$ cat config.mk
export PLATFORM = ihp-sg13g2
export DESIGN_NAME = log2_req_arbiter
export DESIGN_NICKNAME = d
export VERILOG_FILES = /design/src/rtl/log2_req_arbiter.sv
export SDC_FILE = /design/constraint.sdc
export NUM_CORES = 1
export LEC_CHECK = 0
export BUFFER_PORTS_ARGS = -buffer_cell sg13g2_buf_2
export CORE_ASPECT_RATIO = 2
export CORE_MARGIN = 20
export CORE_UTILIZATION = 48
export CTS_CLUSTER_DIAMETER = 30
export DETAILED_ROUTE_END_ITERATION = 10
export PLACE_DENSITY = 0.91
export SYNTH_ARGS = -nofsm -noshare
export SYNTH_HDL_FRONTEND = slang
export SYNTH_SLANG_ARGS = --single-unit
$ cat constraint.sdc
create_clock -name clk -period 1.3 [get_ports clk]
set_input_delay 0.13 -clock clk [delete_from_list [all_inputs] [get_ports clk]]
set_output_delay 0.13 -clock clk [all_outputs]
set_load 0.05 [all_outputs]
$ cat src/rtl/log2_req_arbiter.sv
// Purpose: share one pipelined log2 unit among NUM_REQ valid/ready requesters, routing results back by tag.
// Latency: handshake at cycle t gives rsp_vld at t+LAT+1; each stall cycle adds one.
// Backpressure: a held, unaccepted response drops u_en, freezing the unit and blocking new grants.

// In-order tag store: remembers which requester issued each in-flight operation.
module log2_tag_fifo #(
  parameter int WIDTH = 2,
  parameter int DEPTH = 8
) (
  input  logic             clk,
  input  logic             rst_n,
  input  logic             push,
  input  logic [WIDTH-1:0] push_dat,
  input  logic             pop,
  output logic [WIDTH-1:0] pop_dat,
  output logic             empty
);
  localparam int PW = (DEPTH > 1) ? $clog2(DEPTH) : 1;
  localparam int CW = $clog2(DEPTH + 1);
  localparam logic [PW-1:0] LAST = PW'(DEPTH - 1);
  localparam logic [CW-1:0] FULL_CNT = CW'(DEPTH);

  logic [WIDTH-1:0] mem [DEPTH];
  logic [PW-1:0]    wr_ptr;
  logic [PW-1:0]    rd_ptr;
  logic [CW-1:0]    count;
  logic             do_push;
  logic             do_pop;

  assign do_pop  = pop & (count != '0);
  assign do_push = push & ((count != FULL_CNT) | do_pop);
  assign empty   = (count == '0);
  assign pop_dat = mem[rd_ptr];

  // Pointer and occupancy bookkeeping; simultaneous push and pop leave count unchanged.
  always_ff @(posedge clk or negedge rst_n) begin
    if (!rst_n) begin
      wr_ptr <= '0;
      rd_ptr <= '0;
      count  <= '0;
    end else begin
      if (do_push) wr_ptr <= (wr_ptr == LAST) ? '0 : wr_ptr + 1'b1;
      if (do_pop)  rd_ptr <= (rd_ptr == LAST) ? '0 : rd_ptr + 1'b1;
      if (do_push && !do_pop)      count <= count + 1'b1;
      else if (do_pop && !do_push) count <= count - 1'b1;
    end
  end

  // Storage array; contents are don't-care until written.
  always_ff @(posedge clk) begin
    if (do_push) mem[wr_ptr] <= push_dat;
  end
endmodule

module log2_req_arbiter #(
  parameter int NUM_REQ    = 4,
  parameter int DATA_WIDTH = 32,
  parameter int LAT        = 6,
  parameter int TAG_DEPTH  = 8
) (
  input  logic                          clk,
  input  logic                          rst_n,
  input  logic [NUM_REQ-1:0]            req_vld,
  output logic [NUM_REQ-1:0]            req_rdy,
  input  logic [NUM_REQ*DATA_WIDTH-1:0] req_data,
  output logic [NUM_REQ-1:0]            rsp_vld,
  input  logic [NUM_REQ-1:0]            rsp_rdy,
  output logic [DATA_WIDTH-1:0]         rsp_data,
  output logic [DATA_WIDTH-1:0]         u_operand,
  output logic                          u_vld_in,
  output logic                          u_en,
  input  logic [DATA_WIDTH-1:0]         u_result,
  input  logic                          u_vld_out,
  output logic                          busy,
  output logic                          err_unexpected
);
  localparam int IW        = $clog2(NUM_REQ);
  localparam int CW        = $clog2(TAG_DEPTH + 1);
  localparam int MIN_DEPTH = LAT + 1;
  localparam logic [IW-1:0] LAST_REQ  = IW'(NUM_REQ - 1);
  localparam logic [CW-1:0] CREDIT_LIM = CW'(TAG_DEPTH);

  // The credit limit must cover every stage of the unit plus the hold register.
  if (TAG_DEPTH < MIN_DEPTH) begin : g_bad_depth
    $error("log2_req_arbiter: TAG_DEPTH must be at least LAT+1");
  end
  if (NUM_REQ < 2 || NUM_REQ > 8) begin : g_bad_num_req
    $error("log2_req_arbiter: NUM_REQ must be in 2..8");
  end

  logic [IW-1:0]         rr_ptr;
  logic [CW-1:0]         inflight;
  logic                  hold_full;
  logic [IW-1:0]         hold_tag;
  logic [DATA_WIDTH-1:0] hold_data;

  logic                  grant_found;
  logic [IW-1:0]         grant_idx;
  logic [IW-1:0]         cand;
  logic                  can_issue;
  logic                  issue;
  logic                  rsp_fire;
  logic                  tag_empty;
  logic [IW-1:0]         pop_tag;
  logic                  result_seen;
  logic                  capture;
  logic                  unexpected;

  assign rsp_fire    = hold_full & rsp_rdy[hold_tag];
  assign u_en        = ~hold_full | rsp_fire;
  assign can_issue   = u_en & (inflight < CREDIT_LIM);
  // Grants are suppressed while reset is held so the unit never sees a stray vld_in.
  assign issue       = rst_n & can_issue & grant_found;
  assign u_vld_in    = issue;
  assign result_seen = u_en & u_vld_out;
  assign capture     = result_seen & ~tag_empty;
  assign unexpected  = result_seen & tag_empty;
  assign busy        = (inflight != '0) | hold_full;
  assign rsp_data    = hold_data;

  // Round-robin search starting at the pointer, wrapping modulo NUM_REQ.
  always_comb begin
    grant_found = 1'b0;
    grant_idx   = '0;
    cand        = '0;
    for (int k = 0; k < NUM_REQ; k++) begin
      cand = IW'((int'(rr_ptr) + k) % NUM_REQ);
      if (!grant_found && req_vld[cand]) begin
        grant_found = 1'b1;
        grant_idx   = cand;
      end
    end
  end

  // Decode the issued grant into the one-hot ready and the operand mux.
  always_comb begin
    req_rdy   = '0;
    u_operand = '0;
    if (issue) begin
      req_rdy[grant_idx] = 1'b1;
      u_operand          = req_data[grant_idx*DATA_WIDTH +: DATA_WIDTH];
    end
  end

  // The hold register presents its result only to the lane that issued it.
  always_comb begin
    rsp_vld           = '0;
    rsp_vld[hold_tag] = hold_full;
  end

  log2_tag_fifo #(
    .WIDTH (IW),
    .DEPTH (TAG_DEPTH)
  ) u_tag_fifo (
    .clk      (clk),
    .rst_n    (rst_n),
    .push     (issue),
    .push_dat (grant_idx),
    .pop      (capture),
    .pop_dat  (pop_tag),
    .empty    (tag_empty)
  );

  // Pointer advances past the lane just served; it holds when nothing issues.
  always_ff @(posedge clk or negedge rst_n) begin
    if (!rst_n) begin
      rr_ptr <= '0;
    end else if (issue) begin
      rr_ptr <= (grant_idx == LAST_REQ) ? '0 : grant_idx + 1'b1;
    end
  end

  // In-flight credits are held from issue until the response is accepted.
  always_ff @(posedge clk or negedge rst_n) begin
    if (!rst_n) begin
      inflight <= '0;
    end else if (issue && !rsp_fire) begin
      inflight <= inflight + 1'b1;
    end else if (rsp_fire && !issue) begin
      inflight <= inflight - 1'b1;
    end
  end

  // Result capture wins over a same-cycle accept, allowing back-to-back responses.
  always_ff @(posedge clk or negedge rst_n) begin
    if (!rst_n) begin
      hold_full <= 1'b0;
      hold_tag  <= '0;
      hold_data <= '0;
    end else if (capture) begin
      hold_full <= 1'b1;
      hold_tag  <= pop_tag;
      hold_data <= u_result;
    end else if (rsp_fire) begin
      hold_full <= 1'b0;
    end
  end

  // A result with no outstanding tag is dropped and flagged until reset.
  always_ff @(posedge clk or negedge rst_n) begin
    if (!rst_n) begin
      err_unexpected <= 1'b0;
    end else if (unexpected) begin
      err_unexpected <= 1'b1;
    end
  end
endmodule

==> results of run 1 <==
-- metrics by stage --
stage / TNS [ps] / std cells
after floorplan: -529 / 350
after global routing: -18840 / 689
after detailed placement: -3370 / 618
final: -15140 / 689
after global placement: -585 / 618
after CTS: -11080 / 673
-- logic make-up (layout without fill, tap and decap cells) --
kind of cell,count (synthesis),count (layout)
other,1,16
AO/OA/AOI/OAI,18,18
flip-flops,68,68
XOR/XNOR,11,11
multiplexers,91,91
AND/OR/NAND/NOR,109,109
buffers and inverters,37,376
-- placed cells by master, fill, tap and decap left out, types with 7 or more instances in the layout --
cell,count
mux2_1,54
buf_1,49
nor3_2,7
and2_2,28
buf_8,51
tiehi,16
xnor2_1,8
nor2_1,11
buf_2,225
dfrbpq_1,64
buf_16,26
inv_1,16
mux4_1,36
-- worst min path at each step --
stage / slack [ps] / startpoint / to / cells after the start
after floorplan: 230 / rst_n / err_unexpected$_DFFE_PN0P_ / 0
after global placement: 280 / err_unexpected$_DFFE_PN0P_ / err_unexpected$_DFFE_PN0P_ / 1
after detailed placement: 280 / err_unexpected$_DFFE_PN0P_ / err_unexpected$_DFFE_PN0P_ / 1
after CTS: 9 / u_result[16] / rsp_data[16]$_DFFE_PN0P_ / 2
after global routing: 2 / u_result[11] / rsp_data[11]$_DFFE_PN0P_ / 2
final: 30 / u_result[28] / rsp_data[28]$_DFFE_PN0P_ / 2
-- area by class of cell --
class / count / area share
Clock buffer: 20 / 0.0624
Clock inverter: 12 / 0.00529
Inverter: 7 / 0.00382
Multi-Input combinational cell: 229 / 0.317
Sequential cell: 68 / 0.270
Tie cell: 16 / 0.00940
Timing Repair Buffer: 337 / 0.332
-- layer usage --
layer / track usage / vias up / wire [µm] / share of wire
Metal5: 0 / - / 5 / 0.00018
Metal2: 0.291 / 2093 / 12600 / 0.46
Metal1: - / 2010 / - / -
Metal4: 0.0118 / 2 / 1880 / 0.068
Metal3: 0.210 / 283 / 13000 / 0.47
-- power by group --
group,total (mW),internal [mW],switching (mW)
Combinational,6.24,3.27,2.97
Sequential,4.78,4.23,0.556
Clock,2.68,1.89,0.792
-- state kept, by name (all words and copies together) (netlist names) --
signal and count:
hold_full 1, hold_tag 2, rsp_data 32, u_tag_fifo.wr_ptr 3, rr_ptr 2, inflight 4
u_tag_fifo.mem 16, u_tag_fifo.count 4, u_tag_fifo.rd_ptr 3, err_unexpected 1
-- repair_timing --
item / 4_1_cts / 5_1_grt
hold buffers: 0 / 2
setup buffers: 24 / 16
resized for setup: 108 / 32
hold endpoints to repair: 0 / 2
setup endpoints to repair: 62 / 81
pin swaps: 18 / 10
==> results.md, run 1 <==
- Vias in the first global route: around 4300
- Die ar.: 0.0281 mm²
- Part of the cycle the worst path needs: 1.28
- Hold WS: around 28 ps
- Final Util: 0.800
- Worst R2R Setup Slack: -310 ps
- Initial DRC Count: 309
- Top FF cell, synth: dfrbpq_1
- First-pass GRT wire length: 37.0 mm
- Final Net Count: 847
- Share of layout cells above drive strength 1: 0.533
- Ports: between 200 and 250
- Netlist cell types: 36
- Via count: approximately 4400
- Max-fanout violation count: 1
- Crit-path slowest cell: mux4_1
- Num CTS Buffers: 17
- H-tree levels: 4
- Run status: finished with violations
- Storage cell area: 0.00334 mm²
- Clock root cell: buf_8
- Fin area: about 0.012 mm²
- Setup crit end: u_operand[27]
- # setup viols final: 53
- Peak supply drop: around 15 mV
- Synth cell count leaders: dfrbpq_1, mux2_1, mux4_1
- Largest net degree at the start of global routing: 17
- Worst path max stage delay: about 220 ps
- XOR/XNOR share of the synthesized area: 0.0210
- Seq/Total Area, Yosys: 0.438
- Antenna violations before repair: 0
- Die X-Extent: 129 µm
- Worst-margin pin slew: ~300 ps
- Final Hold Vio Count: 0
- Fin crit period: approximately 1700 ps
- GPL Wtd Cong: about 0.73
- Final WS setup: -369 ps
- Simple-gate share of the synthesized area: 0.142
- Syn. warnings: 1
- Mean Syn Cell Area: 22.7 µm²
- I/O Buffers: 246
- Multi-input logic area: 0.00391 mm²
- Hold crit path type: in -> reg
- Fmax: ~600 MHz
- Required time worst endpoint: 1170 ps
- Initial Util: 0.492
- Clk_skew: 5.70 ps
- Post-synthesis cell area: 0.00760 mm²
- Slew Limit Headroom: 0.882
- Crit Path Class: reg -> out
- Longest Clk Path Bufs: 2
- DR pass1 iterations: 4
- Final slew viol count: 0
- Worst path bufs/invs: 5
- CP delay by family, top: buffers and inverters
- Pre-CTS setup slack: -123 ps
- Reg2reg end: rr_ptr[1]$_DFFE_PN0P_
- Worst setup EP type: output pin
- Area delta synth->final: 62.4%
- Total power: 13.7 mW
- Sink Count: 68
- Pleak: 358 nW
- Pwr dens: 1110 mW/mm²
- Largest family of logic cells by synthesized area: multiplexers
- Top cell by count, worst path: buf_8
- R2R depth: 12
- Skew-Pair Late Insertion Delay: 290 ps
- CP max FO: 8
- DR WL/cell: around 40 µm
- Failing checks: fanout limit, setup timing
- Area leader, netlist: dfrbpq_1
- MaxCap Viol Count: 0
- RSZ-0062 raised after global routing: true
- N_taps: 0
- Critical Path Start Type: flop
- Clock transition at path regs: about 30 ps
- Worst path depth: 9
- DP HPWL: roughly 19 mm
- Final ANT Viol Nets: 0
- Mapped Cells: approximately 340
- Crit path DAT: 1540 ps
- Via/cell ratio: approximately 6.4
- Synth top area cells: dfrbpq_1, mux4_1, mux2_1
- Most common cell in the netlist: dfrbpq_1
- WL final: 27.5 mm
- Filler cells: 477
- # diodes: 0
- Top cell type's share of synthesized area: 0.438
- Grt ovf: 0
- Total Routing Usage GR: 0.126
- Worst Setup SP: rr_ptr[1]$_DFFE_PN0P_
- Crit path cell chain: inv_2 -> a221oi_1 -> buf_2 -> nand2_2 -> buf_1 -> buf_8 -> mux4_1 -> and2_2 -> buf_8
- Chip Height: ~220 µm
- Residual DRC: 0
- Worst reg2reg startpoint: rr_ptr[1]$_DFFE_PN0P_
- Mux cell area share after synthesis: 0.312
- Core area: 0.0154 mm²
- Area after DPL: 0.0102 mm²
- Seq cells post-synth: 68
- CTS tree: done
- Rows: 46
- Complex-gate fraction of the synthesized area: 0.0239
No activity file was read; power rests on OpenSTA's default activity.
==> inputs of run 2 (changes only) <==
- CELL_PAD_IN_SITES_DETAIL_PLACEMENT: default -> 1
- CELL_PAD_IN_SITES_GLOBAL_PLACEMENT: default -> 2
- CORE_UTILIZATION: 48 -> 31
==> run 2 against run 1 <==
The flow still finishes with violations (fanout limit, setup timing). Non-clock buffer count increased by 12. Clock skew grew 1.4 ps. First-iteration DRC count down 39%. Core utilization shrank 28 points. Count of clock-buffer cells in the layout shrank 3. Final cell count rose by 1.3%. Register-to-register slack better by 180 ps. Worst setup slack got worse by 1.3 ps. Hold slack worse by 1.5 ps. Via count decreased by 8.5%. Wire length shrank 4.6%. Global-route usage fell by 4.2 points. Critical path type unchanged. Largest cell class unchanged. Largest power group unchanged. Highest routed layer is now Metal4.
==> results.md, run 2 (same netlist as run 1, synthesis figures left out) <==
- Run status: finished with violations (unchanged)
- Failing checks: fanout limit, setup timing (unchanged)
- Final slew viol count: 0 (unchanged)
- CTS tree: done (unchanged)
- Max-fanout violation count: 1 (unchanged)
- Clock root cell: buf_8 (unchanged)
- Pre-CTS setup slack: -82.0 ps (was -123 ps)
- Post-route insts no fill: 698 (was 689)
- Metal2 Usage GRT: 0.198 (was 0.291)
- Chip Height: 261 µm (was 218 µm)
- Metal4 Use GR: 0.00227 (was 0.0118)
- Longest Clk Path Bufs: 2 (unchanged)
- Part of the cycle the worst path needs: 1.28 (about the same)
- Crit Path Class: reg -> out (unchanged)
- Clk_skew: 7.13 ps (was 5.70 ps)
- Die X-Extent: 151 µm (was 129 µm)
- Skew-Pair Late Insertion Delay: 300 ps (was 290 ps)
- Pleak: 777 nW (was 358 nW)
- Residual DRC: 0 (unchanged)
- DR pass1 iterations: 6 (was 4)
- Final Util: 0.522 (was 0.800)
- Peak supply drop: 21.3 mV (was 15.2 mV)
- Total power: 13.4 mW (was 13.7 mW)
- Required time worst endpoint: 1170 ps (about the same)
- First-pass GRT wire length: 35.2 mm (was 37.0 mm)
- Clock transition at path regs: 30 ps (about the same)
- Final ANT Viol Nets: 0 (unchanged)
- Max reg flops: 32 (unchanged)
- Largest net degree at the start of global routing: 17 (unchanged)
- Crit path DAT: 1540 ps (about the same)
- Fmax: 599 MHz (about the same)
- Vias in the first global route: 4197 (was 4285)
- Antenna violations before repair: 0 (unchanged)
- Most common cell after layout, fill and taps aside: buf_2 (unchanged)
- Fin area: 0.0124 mm² (was 0.0123 mm²)
- Worst-margin pin slew: 287 ps (was 297 ps)
- Metal3 GRT Util: 0.143 (was 0.210)
- CP max FO: 7 (was 8)
- Num CTS Buffers: 17 (unchanged)
- Slew Limit Headroom: 0.885 (was 0.882)
- Via/cell ratio: 5.75 (was 6.37)
- DR WL/cell: 37.5 µm (was 39.9 µm)
- Pwr dens: 1080 mW/mm² (was 1110 mW/mm²)
- Share of layout cells above drive strength 1: 0.519 (was 0.533)
- GPL Wtd Cong: 0.712 (was 0.730)
- Die ar.: 0.0394 mm² (was 0.0281 mm²)
- H-tree levels: 4 (unchanged)
- MaxCap Viol Count: 0 (unchanged)
- N_taps: 0 (unchanged)
- Final WS setup: -370 ps (was -369 ps)
- Total Routing Usage GR: 0.0846 (was 0.126)
- WL final: 26.2 mm (was 27.5 mm)
- Fin crit period: 1670 ps (about the same)
- Placed Cells: 626 (was 618)
- Initial Util: 0.320 (was 0.492)
- RSZ-0062 raised after global routing: true (unchanged)
- Area after DPL: 0.0102 mm² (unchanged)
- Most frequent cells in the layout: buf_2, dfrbpq_1, mux2_1 (unchanged)
- Initial DRC Count: 187 (was 309)
- Ports: 247 (unchanged)
- DP HPWL: 20.4 mm (was 19.4 mm)
- Critical Path Start Type: flop (unchanged)
- Grt ovf: 0 (unchanged)
- Filler cells: 1481 (was 477)
- I/O Buffers: 246 (unchanged)
- # setup viols final: 67 (was 53)
- Worst setup EP type: output pin (unchanged)
- Global route hottest layer: Metal2 (unchanged)
- Sink Count: 68 (unchanged)
- Core area: 0.0238 mm² (was 0.0154 mm²)
- Rows: 57 (was 46)
- Final Hold Vio Count: 0 (unchanged)
- # diodes: 0 (unchanged)
- Via count: 4013 (was 4388)
- Final Net Count: 859 (was 847)
- Hold crit path type: in -> reg (unchanged)
- Area delta synth->final: 63.3% (was 62.4%)
## run 2: cell types whose count changed in the layout (fill, tap and decap cells not counted), sizes merged
cell	previous run	this run
buf	355	356
dlygate4sd3	2	10
## run 2: layout make-up
type	count	area [µm²]	area share
Timing Repair Buffer	349	4190	0.338
Inverter	7	47.2	0.00380
Clock buffer	17	749	0.0604
Clock inverter	12	65.3	0.00526
Sequential cell	68	3340	0.269
Tie cell	16	116	0.00935
Multi-Input combinational cell	229	3910	0.315
## run 2: final timing paths
check	from	endpoint	slack (ps)	depth (start not counted)
max	rr_ptr[1]$_DFFE_PN0P_	u_operand[16]	-370	10
min	u_result[16]	rsp_data[16]$_DFFE_PN0P_	30	2
max reg2reg	hold_tag[1]$_DFFE_PN0P_	u_tag_fifo.mem[1][1]$_DFFE_PP_	-130	9
min reg2reg	err_unexpected$_DFFE_PN0P_	err_unexpected$_DFFE_PN0P_	290	1
max in group asynchronous	rst_n	rsp_data[11]$_DFFE_PN0P_	570	4
min in group asynchronous	rst_n	hold_tag[0]$_DFFE_PN0P_	230	2
## run 2: per-layer routing
layer / share of wire / wire length [µm] / vias up
Metal5: 0 / 0 / -
Metal4: 0.032 / 841 / 0
Metal3: 0.48 / 12500 / 100
Metal2: 0.49 / 12800 / 1888
Metal1: - / - / 2025
## run 2: repair_timing
item,in CTS,in global routing
endpoints found under the setup margin,58,85
resized for setup,102,35
hold buffers,0,10
endpoints found under the hold margin,0,10
setup buffers,16,20
pin swaps,9,15
## run 2: worst max-delay path: stages, from the launching register on
cell and delay (ps):
dfrbpq_2 200, buf_1 90, buf_8 80, nor2b_1 70, o21ai_1 120, nand3_1 110
buf_4 110, buf_2 120, mux4_1 140, and2_2 120, buf_8 90
## run 2: metrics by stage
stage / hold slack, ps / TNS [ps]
after CTS: 0.738 / -10950
after global routing: 9.60 / -21040
final: 26.5 / -13540
after floorplan: 227 / -529
after detailed placement: 283 / -2180
after global placement: 282 / -282
## run 2: where the power goes
group | internal, mW | switching, mW | total, mW
clock | 1.87 | 0.770 | 2.64
combinational | 3.14 | 2.87 | 6.00
sequential | 4.22 | 0.540 | 4.76
total | 9.23 | 4.18 | 13.4
